**src/rtl/fifo_pkg.vh**
```
// Shared log2 macro and default FIFO geometry.
`ifndef FIFO_PKG_VH
`define FIFO_PKG_VH

`define FIFO_LOG2(x) $clog2(x)
`define FIFO_DEF_DATA_WIDTH 8
`define FIFO_DEF_DEPTH 32

`endif

```
**src/rtl/param_fifo_pkg.sv**
```systemverilog
// Common types and defaults for the parameterised FIFO.
`include "fifo_pkg.vh"

package param_fifo_pkg;

    localparam int DEF_DATA_WIDTH = `FIFO_DEF_DATA_WIDTH;
    localparam int DEF_DEPTH      = `FIFO_DEF_DEPTH;
    localparam int DEF_AEMPTY_TH  = 2;

    // Encoded as {write_accepted, read_accepted}
    typedef enum logic [1:0] {
        OP_IDLE = 2'b00,
        OP_RD   = 2'b01,
        OP_WR   = 2'b10,
        OP_RW   = 2'b11
    } fifo_op_e;

endpackage

```
**src/rtl/fifo_mem.sv**
```systemverilog
// FIFO storage: one write port, one asynchronous read port, no reset.
module fifo_mem #(
    parameter int DATA_WIDTH = 8,
    parameter int DEPTH      = 32,
    parameter int ADDR_WIDTH = 5
) (
    input  logic                  clk,
    input  logic                  wr_en,
    input  logic [ADDR_WIDTH-1:0] wr_addr,
    input  logic [DATA_WIDTH-1:0] wr_data,
    input  logic [ADDR_WIDTH-1:0] rd_addr,
    output logic [DATA_WIDTH-1:0] rd_data
);

    logic [DATA_WIDTH-1:0] mem_q [DEPTH];

    always_ff @(posedge clk) begin
        if (wr_en) begin
            mem_q[wr_addr] <= wr_data;
        end
    end

    assign rd_data = mem_q[rd_addr];

endmodule

```
**src/rtl/param_fifo.sv**
```systemverilog
// Synchronous FIFO with status/error flags; define PARAM_FIFO_FWFT_EN
// for first-word-fall-through output, otherwise dout is registered.
`include "fifo_pkg.vh"

module param_fifo
    import param_fifo_pkg::*;
#(
    parameter int DATA_WIDTH = DEF_DATA_WIDTH,
    parameter int DEPTH      = DEF_DEPTH,
    parameter int AFULL_TH   = DEPTH - 2,
    parameter int AEMPTY_TH  = DEF_AEMPTY_TH,
    parameter int ADDR_WIDTH = `FIFO_LOG2(DEPTH)
) (
    input  logic                  clk,
    input  logic                  rst_n,
    input  logic                  flush,
    input  logic                  wr_en,
    input  logic [DATA_WIDTH-1:0] din,
    input  logic                  rd_en,
    output logic [DATA_WIDTH-1:0] dout,
    output logic                  dout_valid,
    output logic                  full,
    output logic                  almost_full,
    output logic                  empty,
    output logic                  almost_empty,
    output logic [ADDR_WIDTH:0]   count,
    output logic                  overflow,
    output logic                  underflow,
    input  logic                  clr_err
);

    localparam logic [ADDR_WIDTH:0] PTR_ONE  = {{ADDR_WIDTH{1'b0}}, 1'b1};
    localparam logic [ADDR_WIDTH:0] AFULL_V  = AFULL_TH[ADDR_WIDTH:0];
    localparam logic [ADDR_WIDTH:0] AEMPTY_V = AEMPTY_TH[ADDR_WIDTH:0];

    logic [ADDR_WIDTH:0]   wr_ptr_q, wr_ptr_d;
    logic [ADDR_WIDTH:0]   rd_ptr_q, rd_ptr_d;
    logic                  overflow_q, overflow_d;
    logic                  underflow_q, underflow_d;
    logic                  wr_acc, rd_acc;
    logic [DATA_WIDTH-1:0] rd_data;
    fifo_op_e              op;

    // Extra pointer MSB tells a full ring from an empty one
    assign count = wr_ptr_q - rd_ptr_q;
    assign empty = (wr_ptr_q == rd_ptr_q);
    assign full  = (wr_ptr_q[ADDR_WIDTH] != rd_ptr_q[ADDR_WIDTH]) &&
                   (wr_ptr_q[ADDR_WIDTH-1:0] == rd_ptr_q[ADDR_WIDTH-1:0]);
    assign almost_full  = (count >= AFULL_V);
    assign almost_empty = (count <= AEMPTY_V);
    assign overflow     = overflow_q;
    assign underflow    = underflow_q;

    assign wr_acc = wr_en & ~full & ~flush;
    assign rd_acc = rd_en & ~empty & ~flush;
    assign op     = fifo_op_e'({wr_acc, rd_acc});

    always_comb begin
        wr_ptr_d = wr_ptr_q;
        rd_ptr_d = rd_ptr_q;
        if (flush) begin
            wr_ptr_d = '0;
            rd_ptr_d = '0;
        end else begin
            unique case (op)
                OP_IDLE: ;
                OP_WR:   wr_ptr_d = wr_ptr_q + PTR_ONE;
                OP_RD:   rd_ptr_d = rd_ptr_q + PTR_ONE;
                OP_RW: begin
                    wr_ptr_d = wr_ptr_q + PTR_ONE;
                    rd_ptr_d = rd_ptr_q + PTR_ONE;
                end
            endcase
        end
    end

    // A fresh error wins over a same-cycle clear
    always_comb begin
        overflow_d  = (overflow_q & ~clr_err) | (wr_en & full);
        underflow_d = (underflow_q & ~clr_err) | (rd_en & empty);
    end

    always_ff @(posedge clk or negedge rst_n) begin
        if (!rst_n) begin
            wr_ptr_q    <= '0;
            rd_ptr_q    <= '0;
            overflow_q  <= 1'b0;
            underflow_q <= 1'b0;
        end else begin
            wr_ptr_q    <= wr_ptr_d;
            rd_ptr_q    <= rd_ptr_d;
            overflow_q  <= overflow_d;
            underflow_q <= underflow_d;
        end
    end

    fifo_mem #(
        .DATA_WIDTH (DATA_WIDTH),
        .DEPTH      (DEPTH),
        .ADDR_WIDTH (ADDR_WIDTH)
    ) u_mem (
        .clk     (clk),
        .wr_en   (wr_acc),
        .wr_addr (wr_ptr_q[ADDR_WIDTH-1:0]),
        .wr_data (din),
        .rd_addr (rd_ptr_q[ADDR_WIDTH-1:0]),
        .rd_data (rd_data)
    );

`ifdef PARAM_FIFO_FWFT_EN
    assign dout       = rd_data;
    assign dout_valid = ~empty;
`else
    logic [DATA_WIDTH-1:0] dout_q, dout_d;
    logic                  dout_valid_q, dout_valid_d;

    always_comb begin
        dout_d       = dout_q;
        dout_valid_d = rd_acc;
        if (rd_acc) begin
            dout_d = rd_data;
        end
    end

    always_ff @(posedge clk or negedge rst_n) begin
        if (!rst_n) begin
            dout_q       <= '0;
            dout_valid_q <= 1'b0;
        end else begin
            dout_q       <= dout_d;
            dout_valid_q <= dout_valid_d;
        end
    end

    assign dout       = dout_q;
    assign dout_valid = dout_valid_q;
`endif

endmodule

```
**config.mk**
```make
export PLATFORM = ihp-sg13g2
export DESIGN_NAME = param_fifo
export DESIGN_NICKNAME = d
export VERILOG_FILES = /design/src/rtl/param_fifo_pkg.sv /design/src/rtl/fifo_mem.sv /design/src/rtl/param_fifo.sv
export VERILOG_INCLUDE_DIRS = /design/src /design/src/rtl
export SDC_FILE = /design/constraint.sdc
export NUM_CORES = 1
export LEC_CHECK = 0
export BUFFER_PORTS_ARGS = -buffer_cell sg13g2_buf_1
export CAP_MARGIN = 20
export CORE_MARGIN = 25
export CORE_UTILIZATION = 33
export DETAILED_ROUTE_END_ITERATION = 16
export PLACE_DENSITY = 0.49
export SLEW_MARGIN = 10
export SYNTH_ARGS = -nofsm -noshare
export SYNTH_HDL_FRONTEND = slang
export SYNTH_SLANG_ARGS = --single-unit
```
**constraint.sdc**
```tcl
create_clock -name clk -period 4.1 [get_ports clk]
set_input_delay 1.23 -clock clk [delete_from_list [all_inputs] [get_ports clk]]
set_output_delay 1.23 -clock clk [all_outputs]
set_load 0.005 [all_outputs]
```
Word level (Yosys, flattened, before mapping)
Memory sizes are Yosys's and may differ from the RTL's. A register that Yosys moved wholly into a read port is not among the register bits.
Cells that the tools add are included.
- bits in writable memories: 256
- flip-flop bits (word level): 15
- output and inout bits: 21
- bits in read-only memories: 0
- logic and storage cells: 43
- latch bits: 0
- input port bits: 14
- memories: 1
- mux-type cells: 6
- magnitude comparators: 2
- reductions and logical operators: 6
- multiply operators: 0
- bitwise operators: 14
- equal/unequal tests: 6
- divide/modulo/power cells: 0
- $add $sub $neg: 3
- shift-type cells: 0
- memories (name ; words ; width ; read ports ; clocked after Yosys merged registers in ; wr ports ; line ; RTL):
    u_mem.mem_q ; 32 ; 8 ; 1 ; 1 ; 1 ; fifo_mem.sv:15 ; logic [DATA_WIDTH-1:0] mem_q [DEPTH];
- operators with widths (cell ; count):
    6-bit 2-to-1 mux ; 4
    6-bit by 1-bit adder with 6-bit output (second input constant) ; 2
    1-bit bitwise AND ; 8
    6-bit equality test ; 1
    6-bit by 5-bit >= comparator with 1-bit output (second input constant) ; 1
    6-bit by 2-bit <= comparator with 1-bit output (second input constant) ; 1
    6-bit subtractor ; 1
    5-bit equality test ; 1
    2-bit equality test (second input constant) ; 2
    1-bit NOT ; 4
    2-bit nonzero test ; 2
    2-bit OR reduction ; 2
    2-bit by 1-bit equality test with 1-bit output (second input constant) ; 1
    1-bit 2-to-1 mux ; 2
    1-bit OR ; 2
    1-bit logical AND ; 1
    1-bit zero test ; 1
    1-bit inequality test ; 1

Logic depth before layout (Yosys ltp)
Gate-level depths: netlist of the first run.
- word-level depth: 9
- mapped depth: 9
- mapped depth without buffers: 6

Modules after synthesis
Synthesis of the first run repeated with hierarchy kept, for this count alone.
- cell total of the unflattened synthesis: 1025
- area total of the unflattened synthesis: 25393.5 um2
- modules (own cells, without submodules) (module ; cells each ; area each (um2) ; times used ; sequential area each (um2)):
    fifo_mem ; 878 ; 22875.3 ; 1 ; 12541.1
    param_fifo ; 147 ; 2518.3 ; 1 ; 1126.7

Worst setup path before layout of the first run
OpenSTA, ideal clock, no wires.
- path kind: register to output
- from: register rd_ptr_q[1]
- to: output almost_full
- data required time: 2.870 ns
- setup slack: 1.743 ns
- data arrival time: 1.127 ns
- stages on the path, launching flop included: 9
- buffers on the path: 2
- path through: dfrbpq_1 > buf_1 > nand2b_1 > a221oi_1 > buf_1 > or4_1 > nand4_1 > nor2_1 > a21o_1
- cells in the longest elaborated chain, start to end: 2
- RTL lines (element ; line ; RTL):
    start, declared ; param_fifo.sv:37 ; logic [ADDR_WIDTH:0] rd_ptr_q, rd_ptr_d;
    start signal, assigned ; param_fifo.sv:91 ; rd_ptr_q <= rd_ptr_d;
    6-bit subtractor ; param_fifo.sv:45 ; assign count = wr_ptr_q - rd_ptr_q;
    net count[5] ; param_fifo.sv:26 ; output logic [ADDR_WIDTH:0] count,
    6-bit by 5-bit >= comparator with 1-bit output ; param_fifo.sv:49 ; assign almost_full = (count >= AFULL_V);
    end, declared ; param_fifo.sv:23 ; output logic almost_full,
The timed path passes the listed nets, and every way through them passes these cells.

Worst setup path in the final report of the first run
- from: register wr_ptr_q[2]
- to: output almost_full
- cells in the longest elaborated chain, start to end: 2
- RTL lines (element ; line ; RTL):
    start, declared ; param_fifo.sv:36 ; logic [ADDR_WIDTH:0] wr_ptr_q, wr_ptr_d;
    start signal, assigned ; param_fifo.sv:90 ; wr_ptr_q <= wr_ptr_d;
    6-bit subtractor ; param_fifo.sv:45 ;
    6-bit by 5-bit >= comparator with 1-bit output ; param_fifo.sv:49 ;
Every way passes these cells.

==> out/qor.txt, run 1 <==
status - complete, no violations
CTS Buf Count - 44
FMAX - 0.348 GHz
cell internal pwr - 0.00582 W
CTS tree - done
residual DRC count - 0
DR WL/cell - 32.3 um
CP Launch Type - flop
largest net degree at the start of global routing - 9
GP Congestion - 0.473
worst-skew pair later-pin latency - 0.31 ns
initial antenna violation count - 0
post-route cell area - 0.0284 mm2
RSZ-0062 raised after global routing - no
H-tree depth - 3
core region area - 0.0729 mm2
Synth area leader - dfrbpq_1
clock sinks - 279
Clock transition at path regs - 0.03 ns
CP Data Required Time - 2.87 ns
final WL - 49,100 um
Die H - 322 um
crit path kind - flop to output port
n_taps - 0
GRT Total Usage - 0.0620
Mapped Area - 0.0245 mm2
crit path max fanout - 6
worst hold slack - 0.311 ns
final setup TNS - 0 ns
top post-synthesis cells by area - dfrbpq_1 56%, mux2_1 20%, nand2b_1 5.0%, o21ai_1 4.9%, a22oi_1 3.0%
CTS root buffer - buf_8
post-DR vias/cell - 5.94
Pwr Density - 255 mW/mm2
vias in the first global route - 9,690
total I/O pin count - 35
Clock power frac - 0.333
HP Class - flop to flop
layout net count - 1,528
Psw - 0.00140 W
Final Max Tran Viols - 0
Cell variety after synth - 30
relative slew slack - 0.691
Sequential Power Share - 0.547
Clock Skews - 0.00980 ns
worst-margin pin slew - 0.776 ns
register-to-register setup slack - 1.56 ns
Die Span X - 322 um
CP Capture Type - output port
Area after DPL - 0.0264 mm2
max-fanout violation count - 0
worst slack, placed - 0.982 ns
via count - 9,013
final hold violations - 0
drt initial violations - 327
post-DP HPWL - 36,700 um
Rows - 71
combinational share of power - 0.120
PostCTS Resize Cnt - 0
CTS max path bufs - 3
Area growth syn-to-layout - 15.8%
Post-Syn Area per Cell - 20.5 um2
Max Cap Viol - 0
Seq cells post-synth - 279
cts hold-fix bufs - 0
Fillers - 4,437
final setup violation count - 0
die area - 0.104 mm2
Worst VDD drop - 4.96 mV
Yosys Warn Count - 1
post-synthesis sequential area ratio - 0.558
Final min period - 2.88 ns
Post-CTS Setup Inserts - 0
sw frac - 0.194
Syn Inst Count - 1,197
Lkg Pwr - 2940 nW
Final ANT Viol Nets - 0
Port Buffers - 34
first-pass GRT wire length - 72,600 um
Starting Density - 0.336
number of antenna diodes - 0
WP data arrival - 1.65 ns
final setup margin - 1.22 ns
Pre-antenna DRT Iters - 4
global route overflow - 0
Final Cycle Share - 0.702
Synth top area share - 0.558
share of cells above drive strength 1 - 0.0369
-- synthesized netlist by cell type --
master and number:
dfrbpq_1 279, mux2_1 265, nand2b_1 135, o21ai_1 133
buf_1 87, a22oi_1 67, nand2_1 37, a21oi_1 36
buf_2 34, nor2_1 18, nor3_1 15, xnor2_1 14
nor2b_1 11, nor4_1 10, xor2_1 9, inv_1 8
and2_1 7, nand3_1 7, nor3_2 5, nand4_1 4
buf_4 3, a21o_1 2, buf_8 2, or2_1 2
or4_1 2, a221oi_1 1, nand3b_1 1, nor2_2 1
or4_2 1, tiehi 1
-- state kept, by name, indices dropped and copies added (netlist names) --
signal / count
rd_ptr_q: 6
dout: 8
overflow: 1
wr_ptr_q: 6
dout_valid: 1
u_mem.mem_q: 256
underflow: 1
-- worst paths after layout --
kind,cells after the start,to,start
min,1,u_mem.mem_q[7][2],u_mem.mem_q[7][2]
max reg2reg,12,dout[1],rd_ptr_q[0]
min reg2reg,1,u_mem.mem_q[7][2],u_mem.mem_q[7][2]
max in group asynchronous,3,dout[3],rst_n
max,7,almost_full,wr_ptr_q[2]
min in group asynchronous,1,wr_ptr_q[0],rst_n
-- critical path, stage by stage (launching register included) --
cell	delay, ns
dfrbpq_1	0.26
inv_1	0.16
a221oi_1	0.34
or4_1	0.16
nand4_1	0.11
nor2_1	0.13
a21o_1	0.10
buf_1	0.09
-- power groups by stage --
stage / clock (W) / combinational, W / sequential [W]
floorplan: 0 / 0.000594 / 0.00397
global placement: 0 / 0.000873 / 0.00398
detailed placement: 0 / 0.000874 / 0.00398
CTS: 0.00244 / 0.000877 / 0.00395
global route: 0.00254 / 0.000982 / 0.00396
finish: 0.00241 / 0.000867 / 0.00395
-- cell families after synthesis --
group                     synth area share
DFF                                  0.558
muxes                                0.196
and+or+nand+nor                     0.0942
AOI/OAI and AO/OA                   0.0939
buffers and inverters               0.0438
xor gates and xnor gates            0.0136
other                             0.000296
-- through the flow --
step	cells	utilization	total power, W
finish	1518	0.389	0.00722
global placement	1468	0.361	0.00486
detailed placement	1468	0.361	0.00486
global route	1518	0.389	0.00749
floorplan	1452	-	0.00456
CTS	1518	0.389	0.00728
-- per-layer routing --
metal	vias up	global-route usage	routed length [um]
Metal5	-	0	0
Metal4	0	0.00181	638
Metal3	71	0.108	23300
Metal2	4154	0.141	25200
Metal1	4788	-	-
-- layout make-up --
class	count	area [um2]	area share
sequential	279	13700	0.482
multi-input combinational	783	9750	0.344
clock inverter	1	5.44	0.000192
clock buffer	49	2030	0.0714
inverter	8	43.5	0.00153
timing repair buffer	142	1030	0.0363
tie	256	1860	0.0655
-- cell usage in the layout, fill, tap and decap left out, types with 2 or more instances in the layout --
cell type,netlist,layout
or2_1,2,2
buf_1,87,142
o21ai_1,133,133
nand4_1,4,4
nor3_1,15,15
a21oi_1,36,36
dfrbpq_1,279,279
a21o_1,2,2
buf_8,2,9
nor2b_1,11,11
mux2_1,265,265
xor2_1,9,9
or4_1,2,2
nand2_1,37,37
nor4_1,10,10
inv_1,8,9
nand2b_1,135,135
nor2_1,18,18
xnor2_1,14,14
and2_1,7,7
nor3_2,5,5
nand3_1,7,7
buf_16,0,40
tiehi,1,256
a22oi_1,67,67
Note: power is estimated with default switching activity, not from simulation.
==> inputs of run 2 (changes only) <==
==> constraint.sdc (replaced) <==
create_clock -name clk -period 2.86 [get_ports clk]
set_input_delay 0.858 -clock clk [delete_from_list [all_inputs] [get_ports clk]]
set_output_delay 0.858 -clock clk [all_outputs]
set_load 0.005 [all_outputs]
==> run 2 against run 1 <==
  * Count of clock-buffer cells in the layout did not move
  * Sequential power up 44%
  * Hold slack improved by 0.0012 ns
  * First-iteration DRC count grew 40%
  * Final cell count grew 2.4%
  * Largest power group unchanged
  * Total power increased by 44%
==> out/qor.txt, run 2 (synthesis gave the netlist of run 1 again) <==
Die Span X - 322 um
R2R Path End - dout[7]
worst hold slack - 0.312 ns
final hold violations - 0
share of cells above drive strength 1 - 0.0399
Final ANT Viol Nets - 0
Rows - 71
layout net count - 1,564
max reg flops - 256
Pwr Density - 362 mW/mm2
relative slew slack - 0.767
GRT Total Usage - 0.0629
cts hold-fix bufs - 0
total I/O pin count - 35
initial antenna violation count - 0
most common cell after layout, fill and taps aside - dfrbpq_1
worst-margin pin slew - 0.585 ns
worst-skew pair later-pin latency - 0.31 ns
Clock Skews - 0.00861 ns
crit path max fanout - 7
Max Cap Viol - 0
CTS Buf Count - 44
PostCTS Resize Cnt - 0
CP Data Required Time - 2.00 ns
largest net degree at the start of global routing - 9
drt initial violations - 457
Die H - 322 um
final setup margin - 0.308 ns
Clock transition at path regs - 0.02 ns
Critical Path Start - rd_ptr_q[0]
final WL - 49,800 um
register-to-register setup slack - 0.64 ns
RSZ-0062 raised after global routing - no
H-tree depth - 3
Reg with most FFs - u_mem.mem_q
Lkg Pwr - 2920 nW
global route overflow - 0
CP endpoint - almost_empty
final setup TNS - 0 ns
CTS tree - done
Post-CTS Setup Inserts - 0
DR WL/cell - 32.1 um
first-pass GRT wire length - 73,800 um
Final min period - 2.55 ns
Pre-antenna DRT Iters - 4
most frequent cells in the layout - 279 x dfrbpq_1, 265 x mux2_1, 256 x tiehi
core region area - 0.0729 mm2
CTS max path bufs - 3
Worst VDD drop - 7.65 mV
Port Buffers - 34
Starting Density - 0.336
post-DP HPWL - 37,200 um
Final Max Tran Viols - 0
worst slack, placed - 0.364 ns
final setup violation count - 0
status - complete, no violations
HP Class - flop to flop
post-DR vias/cell - 5.87
residual DRC count - 0
FMAX - 0.392 GHz
n_taps - 0
die area - 0.104 mm2
Final Cycle Share - 0.892
CP Capture Type - output port
CTS root buffer - buf_8
CP Launch Type - flop
R2R cell count - 10
via count - 9,126
crit path kind - flop to output port
vias in the first global route - 9,827
final core utilization - 0.393
GP Congestion - 0.470
reg2reg start - rd_ptr_q[0]
clock sinks - 279
Fillers - 4,433
number of antenna diodes - 0
WP data arrival - 1.69 ns
max-fanout violation count - 0
Area growth syn-to-layout - 17.0%
-- run 2: cell types whose count changed in the layout (fill, tap and decap cells not counted), sizes merged --
cell	change
buf	+36
-- run 2: worst max-delay path, cell delays in order, from the launching register on --
cell	delay (ns)
dfrbpq_1	0.28
nor2b_1	0.26
a221oi_1	0.21
or4_1	0.20
nand4_1	0.05
nor2_1	0.07
nor4_1	0.18
buf_1	0.13
-- run 2: where the power goes --
group / switching, W / internal, W
Combinational: 0.000747 / 0.000503
Sequential: 0.0000779 / 0.00559
Clock: 0.00121 / 0.00226
-- run 2: layer usage --
metal | track usage | vias to the layer above | wire (um)
Metal5 | 0 | - | 0
Metal4 | 0 | 0 | 1320
Metal3 | 0.110 | 93 | 23900
Metal2 | 0.145 | 4173 | 24600
Metal1 | - | 4860 | -
-- run 2: cell type report --
class / instances / area (um2) / share of cell area
Sequential cell: 279 / 13700 / 0.477
Multi-Input combinational cell: 783 / 9750 / 0.340
Clock buffer: 49 / 2030 / 0.0707
Tie cell: 256 / 1860 / 0.0648
Timing Repair Buffer: 178 / 1300 / 0.0455
Inverter: 8 / 43.5 / 0.00152
Clock inverter: 1 / 5.44 / 0.000190
-- run 2: worst min path at each step --
stage,startpoint,to,slack (ns),cells after the start
after global routing,u_mem.mem_q[19][4],u_mem.mem_q[19][4],0.32,1
final,u_mem.mem_q[19][4],u_mem.mem_q[19][4],0.31,1
after detailed placement,u_mem.mem_q[25][7],u_mem.mem_q[25][7],0.31,1
after CTS,u_mem.mem_q[25][7],u_mem.mem_q[25][7],0.31,1
after global placement,u_mem.mem_q[17][3],u_mem.mem_q[17][3],0.31,1
after floorplan,u_mem.mem_q[17][0],u_mem.mem_q[17][0],0.30,1
-- run 2: per-stage QoR --
| stage | power, W | area (um2) | cells |
|---|---|---|---|
| floorplan | 0.00654 | 26400 | 1452 |
| global placement | 0.00698 | 26600 | 1504 |
| detailed placement | 0.00698 | 26600 | 1504 |
| CTS | 0.0104 | 28700 | 1554 |
| global route | 0.0108 | 28700 | 1554 |
| finish | 0.0104 | 28700 | 1554 |
==> inputs of run 3 (changes only) <==
--- a/config.mk
+++ b/config.mk
@@ -6,12 +6,13 @@
 export SDC_FILE = /design/constraint.sdc
 export NUM_CORES = 1
 export LEC_CHECK = 0
+export ABC_AREA = 1
 export BUFFER_PORTS_ARGS = -buffer_cell sg13g2_buf_1
 export CAP_MARGIN = 20
 export CORE_MARGIN = 25
-export CORE_UTILIZATION = 33
+export CORE_UTILIZATION = 50
 export DETAILED_ROUTE_END_ITERATION = 16
-export PLACE_DENSITY = 0.49
+export PLACE_DENSITY = 0.68
 export SLEW_MARGIN = 10
 export SYNTH_ARGS = -nofsm -noshare
 export SYNTH_HDL_FRONTEND = slang
==> run 3 against run 2 <==
  * Die area decreased by 21%
  * Critical endpoint unchanged
  * Critical path type unchanged
  * Non-clock buffer count increased by 69
  * Utilization increased by 17 points
  * Count of clock-buffer cells in the layout unchanged
  * Sequential share of layout area decreased by 4.0 points
  * Total power decreased by 3.0%
==> out/qor.txt, run 3 <==
CTS root buffer - buf_8
drt initial violations - 772
register-to-register setup slack - 0.63 ns
Final Cycle Share - 0.848
first-pass GRT wire length - 90,400 um
Die H - 286 um
Final ANT Viol Nets - 0
Syn Inst Count - 1,837
R2R cell count - 12
worst-margin pin slew - 0.730 ns
relative slew slack - 0.709
clock sinks - 279
Cells on Worst Hold Path - 2
core region area - 0.0551 mm2
CTS tree - done
total I/O pin count - 35
Pwr Density - 322 mW/mm2
Critical Path Start - rd_ptr_q[1]
WHS Endpoint - u_mem.mem_q[9][6]
via count - 12,900
Yosys Warn Count - 1
max reg flops - 256
vias in the first global route - 12,900
PostCTS Resize Cnt - 0
Lkg Pwr - 1630 nW
Seq cells post-synth - 279
Area growth syn-to-layout - 12.3%
Reg with most FFs - u_mem.mem_q
H-tree depth - 3
hold path start - u_mem.mem_q[9][6]
Mapped Area - 0.0278 mm2
Synth top area share - 0.491
DR WL/cell - 26.5 um
Pre-antenna DRT Iters - 5
RSZ-0062 raised after global routing - no
cts hold-fix bufs - 0
max-fanout violation count - 0
CTS max path bufs - 3
GP Congestion - 0.508
ys flop type - dfrbpq_1
n_taps - 0
final setup TNS - 0 ns
final setup violation count - 0
residual DRC count - 0
final hold violations - 0
synth cell count leaders - 564 x nand2_1, 418 x nand3_1, 279 x dfrbpq_1
FMAX - 0.412 GHz
Post-Syn Area per Cell - 15.2 um2
post-DP HPWL - 45,300 um
Rows - 62
Final min period - 2.42 ns
CTS Buf Count - 44
Final Max Tran Viols - 0
R2R Path End - dout[4]
Max Cap Viol - 0
GRT Total Usage - 0.0946
Port Buffers - 34
Die Span X - 286 um
Starting Density - 0.505
WP data arrival - 1.57 ns
initial antenna violation count - 0
Clock transition at path regs - 0.03 ns
CP Data Required Time - 2.00 ns
crit path max fanout - 8
status - complete, no violations
Clock Skews - 0.00932 ns
layout net count - 2,249
HP Class - flop to flop
share of cells above drive strength 1 - 0.0822
Worst VDD drop - 11.0 mV
Cell variety after synth - 27
most common cell after layout, fill and taps aside - nand2_1
die area - 0.0818 mm2
final core utilization - 0.567
Synth area leader - dfrbpq_1
most frequent cells in the layout - 564 x nand2_1, 418 x nand3_1, 279 x dfrbpq_1
post-DR vias/cell - 5.76
worst-skew pair later-pin latency - 0.31 ns
crit path kind - flop to output port
reg2reg start - rd_ptr_q[1]
global route overflow - 0
CP Launch Type - flop
largest net degree at the start of global routing - 9
CP Capture Type - output port
number of antenna diodes - 0
top post-synthesis cells by area - dfrbpq_1 49%, nand2_1 15%, nand3_1 14%, buf_16 4.2%, nand2_2 3.7%
post-synthesis sequential area ratio - 0.491
Post-CTS Setup Inserts - 0
top-count cell post-synth - nand2_1
final WL - 59,300 um
run 3: area by class of cell:
| type | count | area, um2 |
|---|---|---|
| Fill cell | 3106 | 23900 |
| Inverter | 51 | 294 |
| Tie cell | 256 | 1860 |
| Timing Repair Buffer | 247 | 1910 |
| Multi-Input combinational cell | 1356 | 11500 |
| Sequential cell | 279 | 13700 |
| Clock buffer | 49 | 2030 |
| Clock inverter | 1 | 5.44 |
run 3: worst max-delay path by stage:
| stage | slack (ns) | endpoint | cells past startpoint |
|---|---|---|---|
| after CTS | 0.37 | almost_empty | 12 |
| after global placement | 0.51 | u_mem.mem_q[3][7] | 8 |
| after global routing | 0.25 | almost_empty | 9 |
| final | 0.44 | almost_empty | 12 |
| after detailed placement | 0.50 | u_mem.mem_q[3][2] | 8 |
| after floorplan | 1.00 | almost_empty | 10 |
run 3: layer usage:
layer	wire length (um)	GRT usage
Metal2	31500	0.238
Metal5	77	0
Metal4	2140	0.00174
Metal3	25600	0.148
run 3: cells by family after synthesis:
kind of cell	after synthesis	synth area share
flops	279	0.491
simple gates	1241	0.374
mux	1	0.000652
other cells	1	0.000261
xor+xnor	7	0.00365
compound gates	107	0.0352
buf+inv	201	0.0954
run 3: metrics by stage:
step | total power, W | cell area [um2] | hold WS (ns) | setup slack [ns] | std cells
2_1_floorplan | 0.00634 | 29700 | 0.263 | 1.00 | 2092
3_3_place_gp | 0.00665 | 29200 | 0.273 | 0.510 | 2189
3_5_place_dp | 0.00667 | 29200 | 0.276 | 0.497 | 2189
4_1_cts | 0.0101 | 31300 | 0.284 | 0.374 | 2239
5_1_grt | 0.0104 | 31300 | 0.297 | 0.248 | 2239
6_report | 0.0101 | 31300 | 0.282 | 0.436 | 2239
run 3: critical path: stages (launching register included):
cell      delay [ns]
dfrbpq_1        0.35
inv_4           0.10
nor2_2          0.08
o21ai_1         0.07
nand2_1         0.05
nand2_1         0.05
nand2_1         0.06
nand2_1         0.06
nand2_1         0.04
nand2_1         0.12
nor2b_1         0.08
nor2b_1         0.12
buf_1           0.10
run 3: where the power goes:
group          internal, W  switching [W]
clock network      0.00226        0.00119
registers          0.00559      0.0000809
logic             0.000326       0.000632
total              0.00817        0.00190
